The PDK used here is IHP SG13G2 with a modified .lib file: the timing, capacitance and power values were changed, while the .lef, .gds and wire RC files are unchanged. All results below are for the modified .lib, and differ from what the original PDK gives.

### src/rtl/jtag_uart_encode.sv
// jtag_uart_encode
//   Transmit-side framing for the JTAG UART. Accepts payload bytes and command
//   codes, applies 0xFE escape framing and writes the resulting byte stream to
//   the UART DATA register. Before writing, it polls the CONTROL register for
//   WSPACE so that the UART FIFO is never overrun.
//
// Ports
//   iCLK, iRST            clock; asynchronous active-high reset
//   oJTAG_SLAVE_ADDR      Avalon address (0 = DATA, 1 = CONTROL)
//   oJTAG_SLAVE_RDREQ     Avalon read request (CONTROL poll)
//   iJTAG_SLAVE_RDDATA    Avalon read data, WSPACE in [31:16]
//   oJTAG_SLAVE_WRREQ     Avalon write request (DATA)
//   oJTAG_SLAVE_WRDATA    Avalon write data {24'd0, byte}
//   iJTAG_SLAVE_WAIT      Avalon waitrequest
//   iTX_DATA/CMD/VALID    input word: byte, command flag, valid
//   oTX_READY             input word accepted when iTX_VALID && oTX_READY
//   oBUSY                 bytes pending or bus request in progress
//   oTX_COUNT             wire bytes written, modulo 2^16
module jtag_uart_encode #(
    parameter int unsigned POLL_GAP = 16
) (
    input  logic        iCLK,
    input  logic        iRST,
    output logic        oJTAG_SLAVE_ADDR,
    output logic        oJTAG_SLAVE_RDREQ,
    input  logic [31:0] iJTAG_SLAVE_RDDATA,
    output logic        oJTAG_SLAVE_WRREQ,
    output logic [31:0] oJTAG_SLAVE_WRDATA,
    input  logic        iJTAG_SLAVE_WAIT,
    input  logic [7:0]  iTX_DATA,
    input  logic        iTX_CMD,
    input  logic        iTX_VALID,
    output logic        oTX_READY,
    output logic        oBUSY,
    output logic [15:0] oTX_COUNT
);

    localparam logic [7:0]  ESC      = 8'hFE;
    localparam logic [15:0] GAP_LOAD = 16'(POLL_GAP - 1);

    typedef enum logic [1:0] {
        ST_IDLE,
        ST_POLL,
        ST_BACKOFF,
        ST_WRITE
    } state_t;

    state_t      state;
    logic [7:0]  pend_head;
    logic [7:0]  pend_tail;
    logic [1:0]  pend_cnt;
    logic [15:0] credit;
    logic [15:0] gap;

    logic        accept;
    logic        two_byte;
    logic [15:0] credit_dec;
    logic [15:0] wspace;
    logic        rddata_unused;

    assign accept     = iTX_VALID && oTX_READY;
    // Commands and a literal 0xFE both go out as an escape pair; the second
    // byte of the pair is always the input byte itself.
    assign two_byte   = iTX_CMD || (iTX_DATA == ESC);
    assign credit_dec = credit - 16'd1;
    assign wspace     = iJTAG_SLAVE_RDDATA[31:16];
    // Low half of CONTROL (interrupt enables/flags) is not needed here.
    assign rddata_unused = ^iJTAG_SLAVE_RDDATA[15:0];

    assign oTX_READY = (state == ST_IDLE) && (pend_cnt == 2'd0);
    assign oBUSY     = (pend_cnt != 2'd0) || (state != ST_IDLE);

    always_ff @(posedge iCLK or posedge iRST) begin
        if (iRST) begin
            state              <= ST_IDLE;
            pend_head          <= '0;
            pend_tail          <= '0;
            pend_cnt           <= '0;
            credit             <= '0;
            gap                <= '0;
            oTX_COUNT          <= '0;
            oJTAG_SLAVE_ADDR   <= 1'b0;
            oJTAG_SLAVE_RDREQ  <= 1'b0;
            oJTAG_SLAVE_WRREQ  <= 1'b0;
            oJTAG_SLAVE_WRDATA <= '0;
        end else begin
            case (state)
                ST_IDLE: begin
                    if (accept) begin
                        if (two_byte) begin
                            pend_head <= ESC;
                            pend_tail <= iTX_DATA;
                            pend_cnt  <= 2'd2;
                        end else begin
                            pend_head <= iTX_DATA;
                            pend_cnt  <= 2'd1;
                        end
                    end else if (pend_cnt != 2'd0) begin
                        if (credit != 16'd0) begin
                            state              <= ST_WRITE;
                            oJTAG_SLAVE_ADDR   <= 1'b0;
                            oJTAG_SLAVE_WRREQ  <= 1'b1;
                            oJTAG_SLAVE_WRDATA <= {24'd0, pend_head};
                        end else begin
                            state             <= ST_POLL;
                            oJTAG_SLAVE_ADDR  <= 1'b1;
                            oJTAG_SLAVE_RDREQ <= 1'b1;
                        end
                    end
                end

                ST_POLL: begin
                    if (!iJTAG_SLAVE_WAIT) begin
                        credit            <= wspace;
                        oJTAG_SLAVE_RDREQ <= 1'b0;
                        oJTAG_SLAVE_ADDR  <= 1'b0;
                        if (wspace == 16'd0) begin
                            state <= ST_BACKOFF;
                            gap   <= GAP_LOAD;
                        end else begin
                            state              <= ST_WRITE;
                            oJTAG_SLAVE_WRREQ  <= 1'b1;
                            oJTAG_SLAVE_WRDATA <= {24'd0, pend_head};
                        end
                    end
                end

                ST_BACKOFF: begin
                    if (gap == 16'd0) begin
                        state             <= ST_POLL;
                        oJTAG_SLAVE_ADDR  <= 1'b1;
                        oJTAG_SLAVE_RDREQ <= 1'b1;
                    end else begin
                        gap <= gap - 16'd1;
                    end
                end

                ST_WRITE: begin
                    if (!iJTAG_SLAVE_WAIT) begin
                        oTX_COUNT <= oTX_COUNT + 16'd1;
                        credit    <= credit_dec;
                        pend_head <= pend_tail;
                        pend_cnt  <= pend_cnt - 2'd1;
                        if (pend_cnt == 2'd2) begin
                            if (credit_dec != 16'd0) begin
                                oJTAG_SLAVE_WRDATA <= {24'd0, pend_tail};
                            end else begin
                                state              <= ST_POLL;
                                oJTAG_SLAVE_WRREQ  <= 1'b0;
                                oJTAG_SLAVE_WRDATA <= '0;
                                oJTAG_SLAVE_ADDR   <= 1'b1;
                                oJTAG_SLAVE_RDREQ  <= 1'b1;
                            end
                        end else begin
                            state              <= ST_IDLE;
                            oJTAG_SLAVE_WRREQ  <= 1'b0;
                            oJTAG_SLAVE_WRDATA <= '0;
                        end
                    end
                end

                default: state <= ST_IDLE;
            endcase
        end
    end

endmodule

### config.mk
export PLATFORM = ihp-sg13g2
export DESIGN_NAME = jtag_uart_encode
export DESIGN_NICKNAME = d
export VERILOG_FILES = /design/src/rtl/jtag_uart_encode.sv
export SDC_FILE = /design/constraint.sdc
export NUM_CORES = 1
export LEC_CHECK = 0
export BUFFER_PORTS_ARGS = -buffer_cell sg13g2_buf_2
export CAP_MARGIN = 0
export CORE_MARGIN = 22
export CORE_UTILIZATION = 55
export DETAILED_ROUTE_END_ITERATION = 8
export HOLD_SLACK_MARGIN = 0.08
export LIB_FILES = /design/modified/sg13g2_stdcell_typ_1p20V_25C.lib
export PLACE_DENSITY = 0.82
export SETUP_SLACK_MARGIN = 0.15
export SKIP_CTS_REPAIR_TIMING = 1
export SLEW_MARGIN = 20
export SYNTH_ARGS = -nofsm -noshare
export SYNTH_HDL_FRONTEND = slang
export SYNTH_SLANG_ARGS = --single-unit
### constraint.sdc
create_clock -name iCLK -period 2.92 [get_ports iCLK]
set_clock_uncertainty 0.1 [all_clocks]
set_input_delay 0.292 -clock iCLK [delete_from_list [all_inputs] [get_ports iCLK]]
set_output_delay 0.292 -clock iCLK [all_outputs]
set_load 0.01 [all_outputs]
### ihp-sg13g2_excerpts/config.mk
# From ihp-sg13g2/config.mk (excerpt)
# The design's config.mk overrides what is set with ?=.
export DONT_USE_CELLS += \
sg13g2_lgcp_1 \
sg13g2_sighold \
sg13g2_slgcp_1 \
sg13g2_dfrbp_2
export CORE_MARGIN ?= 17.5
export PLACE_DENSITY ?= 0.65
export MIN_ROUTING_LAYER    ?= Metal2
export MAX_ROUTING_LAYER    ?= Metal5
### ihp-sg13g2_excerpts/tech.lef
# From ihp-sg13g2/lef/sg13g2_tech.lef (excerpt)
LAYER Metal1
  TYPE ROUTING ;
  DIRECTION HORIZONTAL ;
  PITCH 0.42 ;
  WIDTH 0.16 ;
END Metal1
LAYER Metal2
  TYPE ROUTING ;
  DIRECTION VERTICAL ;
  PITCH 0.48 ;
  WIDTH 0.20 ;
END Metal2
LAYER Metal3
  TYPE ROUTING ;
  DIRECTION HORIZONTAL ;
  PITCH 0.42 ;
  WIDTH 0.20 ;
END Metal3
LAYER Metal4
  TYPE ROUTING ;
  DIRECTION VERTICAL ;
  PITCH 0.48 ;
  WIDTH 0.20 ;
END Metal4
LAYER Metal5
  TYPE ROUTING ;
  DIRECTION HORIZONTAL ;
  PITCH 0.42 ;
  WIDTH 0.20 ;
END Metal5
# From ihp-sg13g2/lef/sg13g2_stdcell.lef (excerpt)
SITE CoreSite
  CLASS CORE ;
  SIZE 0.48 BY 3.78 ;
END CoreSite
### ihp-sg13g2_excerpts/setRC.tcl
# From ihp-sg13g2/setRC.tcl (excerpt)
# kohm/um and pF/um, for estimates until the routed wires are extracted.
set_layer_rc -layer Metal2 -resistance 2.53519E-03 -capacitance 1.69121E-04
set_layer_rc -layer Metal3 -resistance 1.54329E-03 -capacitance 1.82832E-04
set_layer_rc -layer Metal4 -resistance 6.31424E-04 -capacitance 1.66454E-04
set_layer_rc -layer Metal5 -resistance 6.84051E-04 -capacitance 8.57431E-05
set_wire_rc -signal -resistance 2.07259E-03 -capacitance 1.73072E-04
set_wire_rc -clock -resistance 2.48603E-03 -capacitance 1.44812E-04
### ihp-sg13g2_excerpts/modified/cells.lib
/* modified .lib: these are not the original PDK's values */
/* An excerpt, not the whole library; the values are the modified ones that the flow read. It holds,
   for a selection of cell families, the type with the most instances after synthesis of the first
   run. Some cells of the worst setup path after layout of the first run are included. Some of that
   path's arcs have their delay table, with only the index points near the path's slews and loads.
   The other tables are samples, cut to their first index points. Other cells, attributes and tables
   are omitted. */
/* /design/modified/sg13g2_stdcell_typ_1p20V_25C.lib (modified) */
library (sg13g2_stdcell_typ_1p20V_25C) {
  delay_model : table_lookup;
  capacitive_load_unit (1,pf);
  leakage_power_unit : "1pW";
  time_unit : "1ns";
  voltage_unit : "1V";
  nom_voltage : 1.2;
  power_lut_template (POWER_7x7ds1) {
    variable_1 : input_transition_time;
    variable_2 : total_output_net_capacitance;
  }
  lu_table_template (TIMING_DELAY_7x7ds1) {
    variable_1 : input_net_transition;
    variable_2 : total_output_net_capacitance;
  }
  power_lut_template (passive_POWER_7x1ds1) {
    variable_1 : input_transition_time;
  }
  cell (sg13g2_a21oi_1) {
    area : 9.072;
    cell_leakage_power : 157.978;
    pin (Y) {
      direction : "output";
      function : "!((A1*A2)+B1)";
      timing () {
        related_pin : "A2";
        timing_sense : negative_unate;
        timing_type : combinational;
        cell_rise (TIMING_DELAY_7x7ds1) {
          index_1 ("0.3294, 0.6408, 1.263");
          index_2 ("0.001, 0.0234");
          values ( \
            "0.13582, 0.329178", \
            "0.166055, 0.416656", \
            "0.200448, 0.540245" \
          );
        }
      }
      internal_power () {
        related_pin : "B1";
        rise_power (POWER_7x7ds1) {
          index_1 ("0.0186, 0.0966");
          index_2 ("0.001, 0.0234, 0.039");
          values ( \
            "0.00246935, 0.00296204, 0.00291659", \
            "0.0024039, 0.00268801, 0.0027409" \
          );
        }
      }
    }
    pin (A1) {
      direction : "input";
      capacitance : 0.00325503;
    }
    pin (A2) {
      direction : "input";
      capacitance : 0.00329345;
    }
    pin (B1) {
      direction : "input";
      capacitance : 0.00310855;
    }
  }
  cell (sg13g2_and2_1) {
    area : 9.072;
    cell_leakage_power : 229.809;
    pin (X) {
      direction : "output";
      function : "(A*B)";
      timing () {
        related_pin : "A";
        timing_sense : positive_unate;
        timing_type : combinational;
        cell_rise (TIMING_DELAY_7x7ds1) {
          index_1 ("0.0186, 0.0966");
          index_2 ("0.001, 0.0234");
          values ( \
            "0.0749162, 0.152643", \
            "0.111291, 0.190117" \
          );
        }
      }
    }
    pin (A) {
      direction : "input";
      capacitance : 0.00325448;
    }
    pin (B) {
      direction : "input";
      capacitance : 0.00324623;
    }
  }
  cell (sg13g2_buf_1) {
    area : 7.2576;
    cell_leakage_power : 289.031;
    pin (X) {
      direction : "output";
      function : "A";
      timing () {
        related_pin : "A";
        timing_sense : positive_unate;
        timing_type : combinational;
        cell_fall (TIMING_DELAY_7x7ds1) {
          index_1 ("0.3294, 0.6408, 1.263");
          index_2 ("0.039, 0.0648, 0.108");
          values ( \
            "0.277758, 0.347523, 0.463662", \
            "0.329447, 0.399046, 0.51478", \
            "0.398304, 0.468361, 0.58395" \
          );
        }
      }
    }
    pin (A) {
      direction : "input";
      capacitance : 0.00310084;
    }
  }
  cell (sg13g2_dfrbpq_1) {
    area : 48.9888;
    cell_leakage_power : 1424.34;
    pin (Q) {
      direction : "output";
      function : "IQ";
      timing () {
        related_pin : "CLK";
        timing_sense : non_unate;
        timing_type : rising_edge;
        cell_fall (TIMING_DELAY_7x7ds1) {
          index_1 ("0.0186, 0.0966");
          index_2 ("0.0234, 0.039, 0.0648");
          values ( \
            "0.359683, 0.419217, 0.517477", \
            "0.424587, 0.484357, 0.582566" \
          );
        }
      }
    }
    pin (CLK) {
      direction : "input";
      capacitance : 0.00304665;
      internal_power () {
        rise_power (passive_POWER_7x1ds1) {
          index_1 ("0.0186, 0.0966, 0.174");
          values ( \
            "0.00905838, 0.00874161, 0.00876326" \
          );
        }
      }
    }
    pin (D) {
      direction : "input";
      capacitance : 0.00156158;
    }
    pin (RESET_B) {
      direction : "input";
      capacitance : 0.00559533;
    }
    ff (IQ,IQN) {
      clear : "RESET_B'";
      clocked_on : "CLK";
      next_state : "D";
    }
  }
  cell (sg13g2_inv_1) {
    area : 5.4432;
    cell_leakage_power : 155.618;
    pin (Y) {
      direction : "output";
      function : "!(A)";
      timing () {
        related_pin : "A";
        timing_sense : negative_unate;
        timing_type : combinational;
        cell_rise (TIMING_DELAY_7x7ds1) {
          index_1 ("0.0186, 0.0966, 0.174");
          index_2 ("0.001, 0.0234");
          values ( \
            "0.0222099, 0.0916887", \
            "0.0430201, 0.137569", \
            "0.053416, 0.173912" \
          );
        }
      }
    }
    pin (A) {
      direction : "input";
      capacitance : 0.00349829;
    }
  }
  cell (sg13g2_mux2_1) {
    area : 18.144;
    cell_leakage_power : 359.655;
    pin (X) {
      direction : "output";
      function : "(!S*A0)+(S*A1)";
      timing () {
        related_pin : "A0";
        timing_sense : positive_unate;
        timing_type : combinational;
        cell_rise (TIMING_DELAY_7x7ds1) {
          index_1 ("0.0186, 0.0966");
          index_2 ("0.001, 0.0234");
          values ( \
            "0.0800954, 0.151691", \
            "0.1161, 0.188033" \
          );
        }
      }
    }
    pin (A0) {
      direction : "input";
      capacitance : 0.00280836;
    }
    pin (A1) {
      direction : "input";
      capacitance : 0.00291346;
    }
    pin (S) {
      direction : "input";
      capacitance : 0.00510081;
    }
  }
  cell (sg13g2_nand2_1) {
    area : 7.2576;
    cell_leakage_power : 230.738;
    pin (Y) {
      direction : "output";
      function : "!(A*B)";
    }
    pin (A) {
      direction : "input";
      capacitance : 0.00305909;
    }
    pin (B) {
      direction : "input";
      capacitance : 0.00315681;
    }
  }
  cell (sg13g2_nand4_1) {
    area : 10.8864;
    pin (Y) {
      direction : "output";
      function : "!(A*B*C*D)";
      timing () {
        related_pin : "A";
        timing_sense : negative_unate;
        timing_type : combinational;
        cell_fall (TIMING_DELAY_7x7ds1) {
          index_1 ("0.174, 0.3294, 0.6408");
          index_2 ("0.001, 0.0234");
          values ( \
            "0.123061, 0.366321", \
            "0.154959, 0.439017", \
            "0.201692, 0.554623" \
          );
        }
      }
    }
    pin (A) {
      direction : "input";
      capacitance : 0.00304329;
    }
    pin (B) {
      direction : "input";
      capacitance : 0.00319096;
    }
    pin (C) {
      direction : "input";
      capacitance : 0.00321081;
    }
    pin (D) {
      direction : "input";
      capacitance : 0.0031793;
    }
  }
  cell (sg13g2_nor2_1) {
    area : 7.2576;
    cell_leakage_power : 234.674;
    pin (Y) {
      direction : "output";
      function : "!(A+B)";
    }
    pin (A) {
      direction : "input";
      capacitance : 0.00395288;
    }
    pin (B) {
      direction : "input";
      capacitance : 0.00379478;
    }
  }
  cell (sg13g2_nor3_2) {
    area : 16.3296;
    pin (Y) {
      direction : "output";
      function : "!(A+B+C)";
      timing () {
        related_pin : "A";
        timing_sense : negative_unate;
        timing_type : combinational;
        cell_fall (TIMING_DELAY_7x7ds1) {
          index_1 ("0.0966, 0.174");
          index_2 ("0.001, 0.0468");
          values ( \
            "0.110396, 0.25013", \
            "0.144993, 0.321592" \
          );
        }
      }
    }
    pin (A) {
      direction : "input";
      capacitance : 0.0074876;
    }
    pin (B) {
      direction : "input";
      capacitance : 0.00747734;
    }
    pin (C) {
      direction : "input";
      capacitance : 0.0072434;
    }
  }
  cell (sg13g2_o21ai_1) {
    area : 9.072;
    cell_leakage_power : 354.592;
    pin (Y) {
      direction : "output";
      function : "!((A1+A2)*B1)";
      timing () {
        related_pin : "A1";
        timing_sense : negative_unate;
        timing_type : combinational;
        cell_rise (TIMING_DELAY_7x7ds1) {
          index_1 ("0.0186, 0.0966, 0.174");
          index_2 ("0.001, 0.0234");
          values ( \
            "0.0835519, 0.279534", \
            "0.119185, 0.32004", \
            "0.142355, 0.354706" \
          );
        }
      }
      internal_power () {
        related_pin : "B1";
        rise_power (POWER_7x7ds1) {
          index_1 ("0.0186, 0.0966, 0.174");
          index_2 ("0.001, 0.0234, 0.039");
          values ( \
            "0.00220946, 0.00287948, 0.00286953", \
            "0.00200937, 0.00257155, 0.00262239", \
            "0.00220282, 0.00238282, 0.00256072" \
          );
        }
      }
    }
    pin (A1) {
      direction : "input";
      capacitance : 0.00374242;
    }
    pin (A2) {
      direction : "input";
      capacitance : 0.00370807;
    }
    pin (B1) {
      direction : "input";
      capacitance : 0.00356269;
    }
  }
  cell (sg13g2_or2_1) {
    area : 9.072;
    cell_leakage_power : 310.216;
    pin (X) {
      direction : "output";
      function : "(A+B)";
      timing () {
        related_pin : "A";
        timing_sense : positive_unate;
        timing_type : combinational;
        cell_rise (TIMING_DELAY_7x7ds1) {
          index_1 ("0.0186, 0.0966, 0.174");
          index_2 ("0.001, 0.0234");
          values ( \
            "0.0783497, 0.170054", \
            "0.130007, 0.222439", \
            "0.163321, 0.256961" \
          );
        }
      }
    }
    pin (A) {
      direction : "input";
      capacitance : 0.00362906;
    }
    pin (B) {
      direction : "input";
      capacitance : 0.00337677;
    }
  }
  cell (sg13g2_tielo) {
    area : 7.2576;
    cell_leakage_power : 80.4087;
    pin (L_LO) {
      direction : "output";
      function : "0";
    }
  }
  cell (sg13g2_xnor2_1) {
    area : 14.5152;
    cell_leakage_power : 525.871;
    pin (Y) {
      direction : "output";
      function : "!(A^B)";
      timing () {
        related_pin : "A";
        timing_sense : non_unate;
        timing_type : combinational;
        cell_rise (TIMING_DELAY_7x7ds1) {
          index_1 ("0.0186, 0.0966, 0.174");
          index_2 ("0.001, 0.0234, 0.039");
          values ( \
            "0.0750666, 0.257253, 0.381359", \
            "0.113074, 0.301645, 0.426253", \
            "0.136685, 0.339986, 0.465671" \
          );
        }
      }
    }
    pin (A) {
      direction : "input";
      capacitance : 0.00601532;
    }
    pin (B) {
      direction : "input";
      capacitance : 0.00544449;
    }
  }
}
The following results are with the modified .lib, not the original.
=== Word-level counts from Yosys, hierarchy flattened ===
Cells that the tools add are included.

* Bits of input ports: 45
* Flip-flop bits (word level): 103
* Output and inout port bits: 53

* Equal/unequal tests: 19
* Mux-type cells: 56
* Reductions and logical operators: 26
* Bitwise operators: 1
* Add/subtract/negate cells: 4

{| class="wikitable"
|+ Operators with widths
! operator !! number
|-
| 32-bit 2-to-1 mux || 7
|-
| 32-bit case mux with 3 select lines || 1
|-
| 16-bit 2-to-1 mux || 5
|-
| 16-bit case mux with 2 select lines || 2
|-
| 16-bit zero test || 2
|-
| 8-bit 2-to-1 mux || 4
|-
| 16-bit nonzero test || 2
|-
| 16-bit by 1-bit subtractor with 16-bit output (second input constant) || 2
|-
| 2-bit 2-to-1 mux || 11
|-
| 2-bit inequality test (second input constant) || 11
|-
| 1-bit 2-to-1 mux || 20
|-
| 16-bit by 1-bit adder with 16-bit output (second input constant) || 1
|-
| 8-bit case mux with 2 select lines || 1
|-
| 8-bit AND reduction || 2
|-
| 7-bit AND reduction || 2
|-
| 2-bit nonzero test || 5
|-
| 3-bit AND reduction || 3
|-
| 8-bit == test (second input constant) || 1
|-
| 1-bit case mux with 4 select lines || 2
|-
| 2-bit case mux with 4 select lines || 1
|-
| 2-bit == test (second input constant) || 3
|-
| 6-bit AND reduction || 1
|-
| 2-bit zero test || 2
|-
| 2-bit by 1-bit inequality test with 1-bit output (second input constant) || 2
|-
| 11 further kinds || 13
|}

=== Depth between registers and ports, before layout ===
Gate-level depths: netlist of the first run.

* Depth in word-level cells: 6
* Gate-level depth with buffers: 8
* Gate-level depth less buffers: 6

=== Worst setup path after synthesis of the first run ===
No wires, ideal clock.

* Path kind: reg2reg
* Start: register credit[0]
* End: register credit[14]
* Slack: 0.443 ns
* Stages on the path, launching flop included: 7
* Setup time: 0.244 ns
* Path buffers: 0
* Arrival: 2.132 ns
* Path through: dfrbpq_1 -> nor4_2 -> nand4_1 -> nor2_2 -> nand3_1 -> o21ai_1 -> a221oi_1

* Cells in the longest elaborated chain, start to end: 3

{| class="wikitable"
|+ RTL lines
! what !! line !! text
|-
| from (decl) || 52 || <nowiki>logic [15:0] credit;</nowiki>
|-
| from (signal assigned) || 114 || <nowiki>credit <= wspace;</nowiki>
|-
| from (signal assigned) || 141 || <nowiki>credit <= credit_dec;</nowiki>
|-
| 16-bit by 1-bit subtractor with 16-bit output || 65 || <nowiki>assign credit_dec = credit - 16'd1;</nowiki>
|-
| 16-bit 2-to-1 mux || 139 || <nowiki>if (!iJTAG_SLAVE_WAIT) begin</nowiki>
|-
| 16-bit case mux with 2 select lines || 87 || <nowiki>case (state)</nowiki>
|}

Every way passes these cells. The select of a mux whose other input is x is not followed.
A chain may end at the register's enable or synchronous reset.

=== Worst setup path after layout of the first run ===
* Start: register credit[1]
* End: register oJTAG_SLAVE_WRDATA[4]

* Cells in the longest elaborated chain, start to end: 6
* Elaborated cells on any way between the ends: 9
* Those cells by class: add/sub (1); eq/ne (1); mux (4); reduce/logical (3)

{| class="wikitable"
|+ RTL lines
! what !! line !! text
|-
| 16-bit by 1-bit subtractor with 16-bit output || 65 ||
|-
| 16-bit nonzero test || 145 || <nowiki>if (credit_dec != 16'd0) begin</nowiki>
|-
| 8-bit 2-to-1 mux || 145 ||
|-
| 32-bit 2-to-1 mux || 144 || <nowiki>if (pend_cnt == 2'd2) begin</nowiki>
|-
| 32-bit 2-to-1 mux || 139 ||
|-
| 32-bit case mux with 3 select lines || 87 ||
|-
| to (signal assigned) || 103 || <nowiki>oJTAG_SLAVE_WRDATA <= {24'd0, pend_head};</nowiki>
|-
| to (signal assigned) || 123 || <nowiki>oJTAG_SLAVE_WRDATA <= {24'd0, pend_head};</nowiki>
|-
| to (signal assigned) || 146 || <nowiki>oJTAG_SLAVE_WRDATA <= {24'd0, pend_tail};</nowiki>
|-
| to (decl) || 28 || <nowiki>output logic [31:0] oJTAG_SLAVE_WRDATA,</nowiki>
|}

Parallel ways exist; a longest one is shown, timed or not. The select of a mux whose other input is x is not followed.

=== Use of the excerpt's cells after synthesis of the first run ===
{| class="wikitable"
|+ Instances and area
! cell !! number !! area (µm²)
|-
| dfrbpq_1 || 79 || 3,870.1
|-
| o21ai_1 || 59 || 535.2
|-
| buf_1 || 42 || 304.8
|-
| nor2_1 || 42 || 304.8
|-
| a21oi_1 || 38 || 344.7
|-
| nand2_1 || 27 || 196.0
|-
| inv_1 || 26 || 141.5
|-
| nand4_1 || 11 || 119.8
|-
| xnor2_1 || 10 || 145.2
|-
| mux2_1 || 6 || 108.9
|-
| and2_1 || 5 || 45.4
|-
| or2_1 || 5 || 45.4
|-
| nor3_2 || 2 || 32.7
|-
| tielo || 1 || 7.3
|-
| other types (17) || 126 || 1,405.5
|-
| total || 479 || 7,607.1
|}

=== Worst setup path after layout of the first run, arc by arc ===
Extracted parasitics: loads include the wires, and delays are computed at the effective capacitance, not at the whole load.

* Path kind: reg2reg
* Clock arrival at the launching flip-flop: 0.4736 ns

{| class="wikitable"
|+ Arcs
! cell !! timing arc !! edges !! input wire delay (ns) !! input slew (ns) !! fanout !! load (pF) !! cell delay (ns) !! arrival at the output (ns)
|-
| dfrbpq_1 || CLK->Q || rise->fall || 0.0000 || 0.0462 || 5 || 0.0288 || 0.4031 || 0.8767
|-
| nor4_2 || B->Y || fall->rise || 0.0005 || 0.1616 || 4 || 0.0179 || 0.4854 || 1.3626
|-
| nand4_1 || A->Y || rise->fall || 0.0002 || 0.4434 || 2 || 0.0182 || 0.4094 || 1.7721
|-
| a21oi_1 || A2->Y || fall->rise || 0.0004 || 0.3523 || 1 || 0.0101 || 0.2181 || 1.9906
|-
| nor3_2 || A->Y || rise->fall || 0.0001 || 0.1551 || 8 || 0.0338 || 0.2565 || 2.2472
|-
| buf_1 || A->X || fall->fall || 0.0004 || 0.3448 || 8 || 0.0402 || 0.2830 || 2.5307
|-
| nor2_1 || B->Y || fall->rise || 0.0008 || 0.1591 || 1 || 0.0053 || 0.1936 || 2.7250
|-
| a21oi_1 || B1->Y || rise->fall || 0.0000 || 0.1669 || 1 || 0.0035 || 0.0724 || 2.7975
|}

* Arrival: 2.7975 ns
* Data required time: 3.0774 ns
* Slack: 0.2799 ns

The following results are with the modified .lib, not the original.
==> reports/qor.txt, run 1 <==
CTS Buffer Depth = 2
Largest area contributor in the netlist = dfrbpq_1
Pwr dens = 429.2 nW/um^2
Setup Viol. Count Final = 0
Crit Path Class = flip-flop to flip-flop
Crit. End Element = flip-flop
Most common cell after layout, fill and taps aside = dfrbpq_1
Yosys top cell area share = 0.5087
Least-Margin Pin Slew = 595.9 ps
Leakage = 584.5 nW
Synth Instances = 479
Share of cells above drive strength 1 = 0.1388
Drt drc = 0
I/O Pins = 98
Clock period minus worst slack = 2640 ps
Clk network pwr share = 0.213
Internal = 2.611 mW
Crit-path slowest cell = nor4_2
HP Class = input pin to flip-flop
Hold Fails Final Rpt = 0
Clk slew on worst S/H paths = 50 ps
Wire length of the first global-routing pass = 23,900 um
Synthesized-area fraction occupied by and/or/nand/nor cells = 0.2125
Max-fanout violation count = 1
Buf/Inv on CP = 1
Post-DR wirelength/cell = 26.11 um
H-tree Lvls = 4
GRT Total Usage = 0.07987
Placer's final routability congestion estimate = 0.5843
Pre-antenna DRT Iters = 4
Compound-Gate Fraction of Synth Area = 0.1669
Well Taps = 0
Commonest cells after routing, fill and taps aside = dfrbpq_1, o21ai_1, buf_2
Die height = 161.6 um
Synth warn = 1
Most used cell, CP = a21oi_1
Synth Register Bits = 79
Number of library cell types mapped by synthesis = 31
Final wirelength = 15,800 um
Worst Setup SP = credit[1]$_DFFE_PP0P_
Sw frac = 0.3292
RR Startpoint = credit[1]$_DFFE_PP0P_
Status = finished, violations left
Max VDD drop = 5.977 mV
Starting Density = 0.5728
Syn avg cell area = 15.88 um^2
Worst-Skew Late Latency = 480 ps
Failing checks = fanout limit
DRT antenna net count = 0
Port-buffer cells = 57
RSZ-0062 raised after global routing = false
Setup_tns = 0 ps
Clk sinks = 79
Core area = 13,280 um^2
Die footprint = 26,120 um^2
Logic gate share of total power = 0.308
Initial DRC Count = 215
Max frequency = 0.3788 GHz
Sequential Area = 3870 um^2
Global route total overflow = 0
CP Cell Sequence = nor4_2, nand4_1, a21oi_1, nor3_2, buf_1, nor2_1, a21oi_1
Via Count = 3,826
Post-synth top flop = dfrbpq_1
Max-cap violations = 0
Worst-path fanout max = 8
Sw power = 1.282 mW
Vias in the first global route = 3,758
Die W = 161.6 um
Vias per cell = 6.324
XOR/XNOR Fraction of Synth Area = 0.03244
Layout fillers = 623
Largest net degree at the start of global routing = 17
Initial antenna violation count = 0
Hold path startpoint = iJTAG_SLAVE_RDDATA[20]
Ranking of synthesized cells by area = dfrbpq_1, o21ai_1, a21oi_1, buf_1, nor2_1
Diodes inserted = 0
Layout area overhead = 19.25%
Post-Syn Area = 7608 um^2
Max-slew violations = 0
Multi-input logic area = 3260 um^2
Mux cell area share after synthesis = 0.01431
Sequential share of the synthesized area = 0.5087
Worst slew margin = 0.7623
HPWL after detailed placement = 11,970 um
Layout net count = 651
Worst Path Arrival = 2800 ps
CTS tree = done
TritonCTS Buffers = 17
Rows = 30
Largest family of logic cells by synthesized area = simple AND/OR/NAND/NOR gates
Root buf cell = buf_4
Flop pwr share = 0.480
Final core occ = 0.6831
Critical path launch point type = flip-flop
Fin crit share = 0.9041
Largest stage delay on the critical path = 490 ps
Largest delay share family, worst path = simple AND/OR/NAND/NOR gates
CP required = 3080 ps
[sequential cells by signal, summed over array words and instances, names as in the netlist]
signal              cells
credit                 16
gap                    16
oTX_COUNT              16
oJTAG_SLAVE_WRDATA      8
pend_head               8
pend_tail               8
pend_cnt                2
state                   2
oJTAG_SLAVE_ADDR        1
oJTAG_SLAVE_RDREQ       1
oJTAG_SLAVE_WRREQ       1
[power groups by stage]
stage          registers [mW]  logic, mW  clock network [mW]
2_1_floorplan            1.84      0.782                   0
3_3_place_gp             1.86       1.11                   0
3_5_place_dp             1.88       1.15                   0
4_1_cts                  1.86       1.16               0.838
5_1_grt                  1.90       1.32               0.878
6_report                 1.87       1.20               0.828
[final timing paths]
kind	end	slack [ps]	depth (start not counted)
worst min-delay path	credit[4]$_DFFE_PP0P_	100	3
min in group asynchronous	gap[12]$_DFFE_PP0P_	410	3
worst max register to register	oJTAG_SLAVE_WRDATA[4]$_DFFE_PP0P_	280	7
worst max-delay path	oJTAG_SLAVE_WRDATA[4]$_DFFE_PP0P_	280	7
worst min register to register	pend_head[4]$_DFFE_PP0P_	390	1
max in group asynchronous	credit[8]$_DFFE_PP0P_	1830	4
[synthesized netlist by cell type (8+ instances only)]
cell	number
dfrbpq_1	79
o21ai_1	59
buf_1	42
nor2_1	42
a21oi_1	38
nand2_1	27
nor3_1	27
inv_1	26
a22oi_1	17
a21o_1	15
nand3_1	12
nor4_1	12
nand4_1	11
xnor2_1	10
nor2b_1	8
[routing by layer]
metal	part of all wire	vias to the layer above	routed length [um]	track usage
Metal3	0.44	133	6924	0.1257
Metal5	0.00025	-	4	0
Metal1	-	1962	-	-
Metal2	0.53	1729	8341	0.2012
Metal4	0.033	2	529	0.001403
[per-stage QoR]
step                cells  worst slack, ps  total power, mW  hold WS, ps  area [um^2]
global route          605            119.1            4.092        97.22         9072
detailed placement    566            300.2            3.028        375.0         8330
floorplan             502            343.3            2.621        342.2         7775
global placement      566            362.9            2.971        362.8         8330
finish                605            279.9            3.893        100.6         9072
CTS                   584            284.7            3.860       -44.21         8729
[layout make-up]
| cell class | instances | area share |
|---|---|---|
| Clock buffer | 18 | 0.04400 |
| Timing Repair Buffer | 131 | 0.1352 |
| Tie cell | 24 | 0.01920 |
| Multi-Input combinational cell | 327 | 0.3594 |
| Sequential cell | 79 | 0.4266 |
| Inverter | 26 | 0.01560 |
[worst reg2reg max path: cells and delay by family, from the launching register on]
| family | cells | stage delay, ps |
|---|---|---|
| and+or+nand+nor | 4 | 1350 |
| AOI/OAI and AO/OA | 2 | 290 |
| DFF | 1 | 400 |
| buffers and inverters | 1 | 280 |
[logic make-up (layout without fill, tap and decap cells)]
logic type                after synthesis  after routing
DFF                                    79             79
buffers and inverters                  72            175
xor gates and xnor gates               17             17
muxes                                   6              6
other                                   1             24
and+or+nand+nor                       174            174
AOI/OAI and AO/OA                     130            130
(Power assumes the default switching activity.)
==> inputs of run 2 (changes only) <==
--- a/config.mk
+++ b/config.mk
@@ -5,10 +5,11 @@
 export SDC_FILE = /design/constraint.sdc
 export NUM_CORES = 1
 export LEC_CHECK = 0
+export ABC_AREA = 1
 export BUFFER_PORTS_ARGS = -buffer_cell sg13g2_buf_2
 export CAP_MARGIN = 0
 export CORE_MARGIN = 22
-export CORE_UTILIZATION = 55
+export CORE_UTILIZATION = 56
 export DETAILED_ROUTE_END_ITERATION = 8
 export HOLD_SLACK_MARGIN = 0.08
 export LIB_FILES = /design/modified/sg13g2_stdcell_typ_1p20V_25C.lib
The following results are with the modified .lib, not the original.
==> run 2 against run 1 <==
Effect of this change:
- the run still ends with fanout limit unresolved
- non-clock buffer count increased by 1
- worst hold slack got worse by 28 ps
- combinational power increased by 13%
- synthesized area increased by 4.5%
- global-route usage decreased by 0.21 points
- sequential cell count unchanged
- sequential share of layout area decreased by 1.8 points
- wire length decreased by 0.86%
- core utilization decreased by 0.32 points
- cell area increased by 4.5%
- first-iteration DRC count increased by 10%
- largest cell class unchanged
==> reports/qor.txt, run 2 <==
Port-buffer cells = 57 (unchanged)
Worst setup path endpoint = oJTAG_SLAVE_WRDATA[7]$_DFFE_PP0P_
Sequential share of the synthesized area = 0.4870 (-0.02173)
Max VDD drop = 4.664 mV (-22%)
HPWL after detailed placement = 11,750 um (-1.9%)
Crit. End Element = flip-flop
Vias in the first global route = 3,873 (+3.1%)
Worst-path fanout max = 8 (unchanged)
Crit Path Class = flip-flop to flip-flop
Crit-path slowest cell = dfrbpq_2
Final Hold Slack = 72.59 ps (-28.02 ps)
Rows = 31 (+3.3%)
Biggest regs = credit x16, gap x16, oTX_COUNT x16
Global route total overflow = 0 (unchanged)
I/O Pins = 98 (unchanged)
Leakage = 634.5 nW (+8.6%)
Worst-Skew Late Latency = 480 ps (about the same)
RSZ-0062 raised after global routing = true
Pre-antenna DRT Iters = 4 (unchanged)
Reg2Reg Setup Slack = 60 ps (-220 ps)
Max frequency = 0.3494 GHz (-7.8%)
Most common cell after layout, fill and taps aside = inv_1
Hold Fails Final Rpt = 0 (unchanged)
Largest stage delay on the critical path = 360 ps (-130 ps)
Count leader, synth = inv_1
Largest delay share family, worst path = simple AND/OR/NAND/NOR gates
Setup Viol. Count Final = 0 (unchanged)
Fin crit share = 0.9802 (+0.07603)
Worst Path Arrival = 3030 ps (+230 ps)
Max-cap violations = 0 (unchanged)
FF-to-FF path depth = 20 (+13)
Pwr dens = 420.9 nW/um^2 (-1.9%)
Critical path launch point type = flip-flop
Initial antenna violation count = 0 (unchanged)
Final core occ = 0.6799 (-0.003169)
Number of library cell types mapped by synthesis = 28 (-9.7%)
Synth Register Bits = 79 (unchanged)
Buf/Inv on CP = 10 (+9)
Drt drc = 0 (unchanged)
Worst slew margin = 0.8768 (+0.1144)
Diodes inserted = 0 (unchanged)
DP Cell Count = 649 (+15%)
Layout fillers = 646 (+3.7%)
RR Startpoint = credit[0]$_DFFE_PP0P_
Vias per cell = 5.884 (-7.0%)
Layout area overhead = 19.34% (about the same)
CP required = 3090 ps (about the same)
Failing checks = fanout limit
Initial DRC Count = 237 (+10%)
Worst Setup SP = credit[0]$_DFFE_PP0P_
TritonCTS Buffers = 17 (unchanged)
CTS tree = done
Clk slew on worst S/H paths = 50 ps (about the same)
Layout net count = 747 (+15%)
Synth Instances = 568 (+19%)
Max-fanout violation count = 1 (unchanged)
Largest area contributor in the netlist = dfrbpq_1
Post-DR wirelength/cell = 22.34 um (-14%)
Commonest cells after routing, fill and taps aside = inv_1, nand2_1, dfrbpq_1
Max-slew violations = 0 (unchanged)
Via Count = 4,125 (+7.8%)
Die footprint = 26,610 um^2 (+1.9%)
Largest net degree at the start of global routing = 17 (unchanged)
Yosys top cell area share = 0.4870 (-0.02173)
CTS Buffer Depth = 2 (unchanged)
Non-Filler Instances = 701 (+16%)
Most used cell, CP = inv_2
Post-synth top cells = inv_1, nand2_1, dfrbpq_1
Root buf cell = buf_4
H-tree Lvls = 4 (unchanged)
Well Taps = 0 (unchanged)
Placer's final routability congestion estimate = 0.5502 (-5.8%)
GRT Total Usage = 0.07772 (-0.002150)
R2r endpoint = oJTAG_SLAVE_WRDATA[7]$_DFFE_PP0P_
Least-Margin Pin Slew = 309.0 ps (-286.9 ps)
Die height = 163.1 um (+0.94%)
CP Cell Sequence = inv_4, nand2_2, inv_4, nand3_1, inv_2, nand2_2, inv_2, nand4_1, inv_2, nand4_1, inv_2, nand4_1, inv_2, nand2_2, o21ai_1, inv_2, buf_8, buf_1, nor2_2, a21oi_1
Core area = 13,950 um^2 (+5.0%)
Share of cells above drive strength 1 = 0.1940 (+0.05517)
HP Class = input pin to flip-flop
Setup_tns = 0 ps (unchanged)
DRT antenna net count = 0 (unchanged)
Synth warn = 1 (unchanged)
Starting Density = 0.5697 (-0.003095)
Status = finished, violations left
Post-Syn Area = 7947 um^2 (+4.5%)
Levels on crit path = 20 (+13)
Post-synth top flop = dfrbpq_1
Die W = 163.1 um (+0.94%)
Final wirelength = 15,660 um (-0.86%)
Ranking of synthesized cells by area = dfrbpq_1, o21ai_1, nand2_1, inv_1, nand3_1
Wire length of the first global-routing pass = 23,770 um (-0.51%)
Clk sinks = 79 (unchanged)
Syn avg cell area = 13.99 um^2 (-12%)
Clock period minus worst slack = 2862 ps (+222.0 ps)
-- run 2: cell types whose count changed in the layout (fill, tap and decap cells not counted), moves of 12 or more --
cell     before  now
inv_2         0   12
inv_1        26  106
nand3_1      12   37
nand2_1      27   77
nor3_1       26    0
nor2_1       42    3
o21ai_1      59   74
nand2_2       0   20
a21o_1       15    2
-- run 2: metal layers --
metal   GRT usage  share of wire  up-vias  routed length [um]
Metal5          0              0        -                   0
Metal4   0.001213          0.051        0                 791
Metal3     0.1214           0.43      167                6698
Metal2     0.1975           0.52     1857                8173
Metal1          -              -     2101                   -
-- run 2: per-stage QoR --
| step | power (mW) | setup slack [ps] | area (um^2) |
|---|---|---|---|
| floorplan | 2.701 | 332.3 | 8114 |
| global placement | 3.006 | 122.9 | 8604 |
| detailed placement | 3.057 | 54.84 | 8604 |
| CTS | 3.889 | 23.11 | 9003 |
| global route | 4.221 | -130.2 | 9484 |
| finish | 3.991 | 57.91 | 9484 |
-- run 2: power by group --
part / internal, mW / switching, mW
Sequential: 1.64 / 0.171
Combinational: 0.522 / 0.830
Clock: 0.516 / 0.311
-- run 2: cell type report --
class / instances / area [um^2] / share of cell area
multi-input cells: 326 / 3054 / 0.3220
flip-flops and latches: 79 / 3877 / 0.4088
tie cells: 24 / 174.2 / 0.01837
clock buffers: 18 / 399.2 / 0.04209
inverters: 122 / 707.6 / 0.07461
repair buffers: 132 / 1272 / 0.1341
-- run 2: worst min path at each step --
stage / to / slack, ps / start / cells past startpoint
3_3_place_gp: gap[15]$_DFFE_PP0P_ / 320 / gap[15]$_DFFE_PP0P_ / 2
5_1_grt: credit[4]$_DFFE_PP0P_ / 90 / iJTAG_SLAVE_RDDATA[20] / 5
4_1_cts: pend_head[0]$_DFFE_PP0P_ / -50 / iTX_DATA[0] / 3
6_report: credit[9]$_DFFE_PP0P_ / 70 / iJTAG_SLAVE_RDDATA[25] / 5
2_1_floorplan: gap[15]$_DFFE_PP0P_ / 300 / gap[15]$_DFFE_PP0P_ / 2
3_5_place_dp: gap[15]$_DFFE_PP0P_ / 330 / gap[15]$_DFFE_PP0P_ / 2
-- run 2: worst min-delay path, cell delays in order --
cell and delay (ps):
buf_2 80, inv_1 30, a21oi_1 70, nand2_1 60
o21ai_1 60
-- run 2: kinds of logic (layout without fill, tap and decap cells) --
group / after synthesis / in the layout / synth area share
and+or+nand+nor: 193 / 193 / 0.2137
buffers and inverters: 162 / 272 / 0.1333
other: 1 / 24 / 0.0009133
AOI/OAI and AO/OA: 119 / 119 / 0.1394
xor gates and xnor gates: 14 / 14 / 0.02557
DFF: 79 / 79 / 0.4870
==> inputs of run 3 (changes only) <==
--- a/config.mk
+++ b/config.mk
@@ -13,7 +13,8 @@
 export DETAILED_ROUTE_END_ITERATION = 8
 export HOLD_SLACK_MARGIN = 0.08
 export LIB_FILES = /design/modified/sg13g2_stdcell_typ_1p20V_25C.lib
-export PLACE_DENSITY = 0.82
+export MAX_ROUTING_LAYER = Metal4
+export PLACE_DENSITY = 0.78
 export SETUP_SLACK_MARGIN = 0.15
 export SKIP_CTS_REPAIR_TIMING = 1
 export SLEW_MARGIN = 20
==> constraint.sdc (replaced) <==
create_clock -name iCLK -period 3.26 [get_ports iCLK]
set_clock_uncertainty 0.1 [all_clocks]
set_input_delay 0.326 -clock iCLK [delete_from_list [all_inputs] [get_ports iCLK]]
set_output_delay 0.326 -clock iCLK [all_outputs]
set_load 0.01 [all_outputs]
The following results are with the modified .lib, not the original.
==> run 3 against run 2 <==
Effect of this change:
- the run still ends with fanout limit unresolved
- cell area down 3.1%
- clock power down 11%
- wire length down 9.1%
- core utilization down 2.1 points
- sequential cell count unchanged
- first-iteration DRC count down 38%
- register-to-register slack better by 330 ps
- count of clock-buffer cells in the layout unchanged
- sequential share of layout area up 1.3 points
- die area unchanged
- critical endpoint is now oJTAG_SLAVE_WRDATA[5]$_DFFE_PP0P_
- largest cell class unchanged
==> reports/qor.txt, run 3 (synthesis gave the netlist of run 2 again) <==
Status = finished, violations left
Failing checks = fanout limit
Final Hold Slack = 73.00 ps (+0.4052 ps)
I/O Pins = 98 (unchanged)
DRT antenna net count = 0 (unchanged)
Pre-antenna DRT Iters = 4 (unchanged)
Die W = 163.1 um (unchanged)
Max VDD drop = 6.693 mV (+43%)
Placer's final routability congestion estimate = 0.6959 (+26%)
Initial DRC Count = 148 (-38%)
Least-Margin Pin Slew = 320.0 ps (+10.97 ps)
Fin crit share = 0.8802 (-0.09994)
CP Cell Sequence = inv_4, nand2_2, inv_4, nand3_1, inv_2, nand2_2, inv_2, nand4_1, buf_2, inv_2, nand4_1, inv_2, nand4_1, buf_2, inv_2, nand2_2, nand2_2, nand2_2, nand2b_2, buf_2, nand3_1, a21oi_1
Wire length of the first global-routing pass = 23,190 um (-2.5%)
Clock period minus worst slack = 2870 ps (+7.452 ps)
Reg2Reg Setup Slack = 390 ps (+330 ps)
Worst slew margin = 0.8724 (-0.004375)
Die height = 163.1 um (unchanged)
Rows = 31 (unchanged)
Worst Setup SP = credit[0]$_DFFE_PP0P_
CTS Buffer Depth = 2 (unchanged)
Metal3 WL = 6645 um (-0.79%)
Crit-path slowest cell = dfrbpq_2
Worst-Skew Late Latency = 470 ps (about the same)
Post-DR wirelength/cell = 21.03 um (-5.9%)
Non-Filler Instances = 677 (-3.4%)
Root buf cell = buf_4
Layout fillers = 702 (+8.7%)
Largest net degree at the start of global routing = 17 (unchanged)
Largest stage delay on the critical path = 360 ps (about the same)
Setup Viol. Count Final = 0 (unchanged)
Diodes inserted = 0 (unchanged)
RSZ-0062 raised after global routing = true
Crit. End Element = flip-flop
Vias in the first global route = 3,838 (-0.90%)
Setup_tns = 0 ps (unchanged)
Layout net count = 723 (-3.2%)
Hold Fails Final Rpt = 0 (unchanged)
Pwr dens = 375.6 nW/um^2 (-11%)
Via Count = 3,752 (-9.0%)
Overall Power = 3.451 mW (-14%)
Post-layout worst setup margin = 390.5 ps (+332.5 ps)
HP Class = input pin to flip-flop
Final wirelength = 14,240 um (-9.1%)
DP Cell Count = 642 (-1.1%)
Share of cells above drive strength 1 = 0.1758 (-0.01823)
Clk sinks = 79 (unchanged)
CTS tree = done
Max-cap violations = 0 (unchanged)
H-tree Lvls = 4 (unchanged)
Worst Path Arrival = 3020 ps (about the same)
Leakage = 635.7 nW (+0.19%)
Port-buffer cells = 57 (unchanged)
Drt drc = 0 (unchanged)
R2r endpoint = oJTAG_SLAVE_WRDATA[5]$_DFFE_PP0P_
Most common cell after layout, fill and taps aside = inv_1
Vias per cell = 5.542 (-5.8%)
Starting Density = 0.5697 (unchanged)
Max-slew violations = 0 (unchanged)
Max frequency = 0.3485 GHz (-0.26%)
TritonCTS Buffers = 17 (unchanged)
Biggest regs = credit x16, gap x16, oTX_COUNT x16
Commonest cells after routing, fill and taps aside = inv_1, nand2_1, dfrbpq_1
Routed wl Metal4 = 296 um (-63%)
Max-fanout violation count = 1 (unchanged)
Metal2 WL = 7298 um (-11%)
Well Taps = 0 (unchanged)
Clk slew on worst S/H paths = 50 ps (about the same)
Worst-path fanout max = 8 (unchanged)
Layout area overhead = 15.62%
Initial antenna violation count = 0 (unchanged)
Core area = 13,950 um^2 (unchanged)
Worst setup path endpoint = oJTAG_SLAVE_WRDATA[5]$_DFFE_PP0P_
GRT Total Usage = 0.1054 (+0.02766)
Pre-CTS setup slack = 195.9 ps (+141.0 ps)
CP required = 3410 ps (+320 ps)
FF-to-FF path depth = 22 (+10%)
HPWL after detailed placement = 11,240 um (-4.4%)
Die footprint = 26,610 um^2 (unchanged)
Critical path launch point type = flip-flop
Global route total overflow = 0 (unchanged)
RR Startpoint = credit[0]$_DFFE_PP0P_
Crit Path Class = flip-flop to flip-flop
[run 3: per-layer routing]
| metal | vias up | track usage | share of wire |
|---|---|---|---|
| Metal3 | 66 | 0.1263 | 0.47 |
| Metal4 | 0 | 0 | 0.021 |
| Metal5 | - | - | 0 |
| Metal2 | 1638 | 0.1833 | 0.51 |
| Metal1 | 2048 | - | - |
[run 3: cell type report]
type	instances	area [um^2]	share of cell area
clock buffers	18	399.2	0.04344
tie cells	24	174.2	0.01896
flip-flops and latches	79	3876	0.4218
repair buffers	108	1018	0.1108
inverters	122	704.0	0.07662
multi-input cells	326	3017	0.3284
[run 3: worst min path at each step]
stage          depth (start not counted)              startpoint  slack (ps)                  endpoint
2_1_floorplan                          2     gap[15]$_DFFE_PP0P_         300       gap[15]$_DFFE_PP0P_
6_report                               3  iJTAG_SLAVE_RDDATA[16]          70     credit[0]$_DFFE_PP0P_
3_3_place_gp                           2     gap[15]$_DFFE_PP0P_         320       gap[15]$_DFFE_PP0P_
5_1_grt                                3  iJTAG_SLAVE_RDDATA[16]          80     credit[0]$_DFFE_PP0P_
3_5_place_dp                           2     gap[15]$_DFFE_PP0P_         340       gap[15]$_DFFE_PP0P_
4_1_cts                                3             iTX_DATA[0]         -20  pend_head[0]$_DFFE_PP0P_
[run 3: power by group]
part / switching, mW / total, mW / internal [mW]
registers: 0.151 / 1.62 / 1.47
logic: 0.694 / 1.10 / 0.403
clock network: 0.272 / 0.734 / 0.462
[run 3: critical path: cells and delay by family, from the launching register on]
family | cells | cell delay [ps]
AOI/OAI and AO/OA | 1 | 110
buffers and inverters | 10 | 840
DFF | 1 | 360
and+or+nand+nor | 11 | 1210
[run 3: stage by stage]
| step | util | instance area (um^2) |
|---|---|---|
| 5_1_grt | 0.6587 | 9188 |
| 4_1_cts | 0.6394 | 8920 |
| 2_1_floorplan | - | 8114 |
| 3_3_place_gp | 0.6108 | 8520 |
| 3_5_place_dp | 0.6108 | 8520 |
| 6_report | 0.6587 | 9188 |
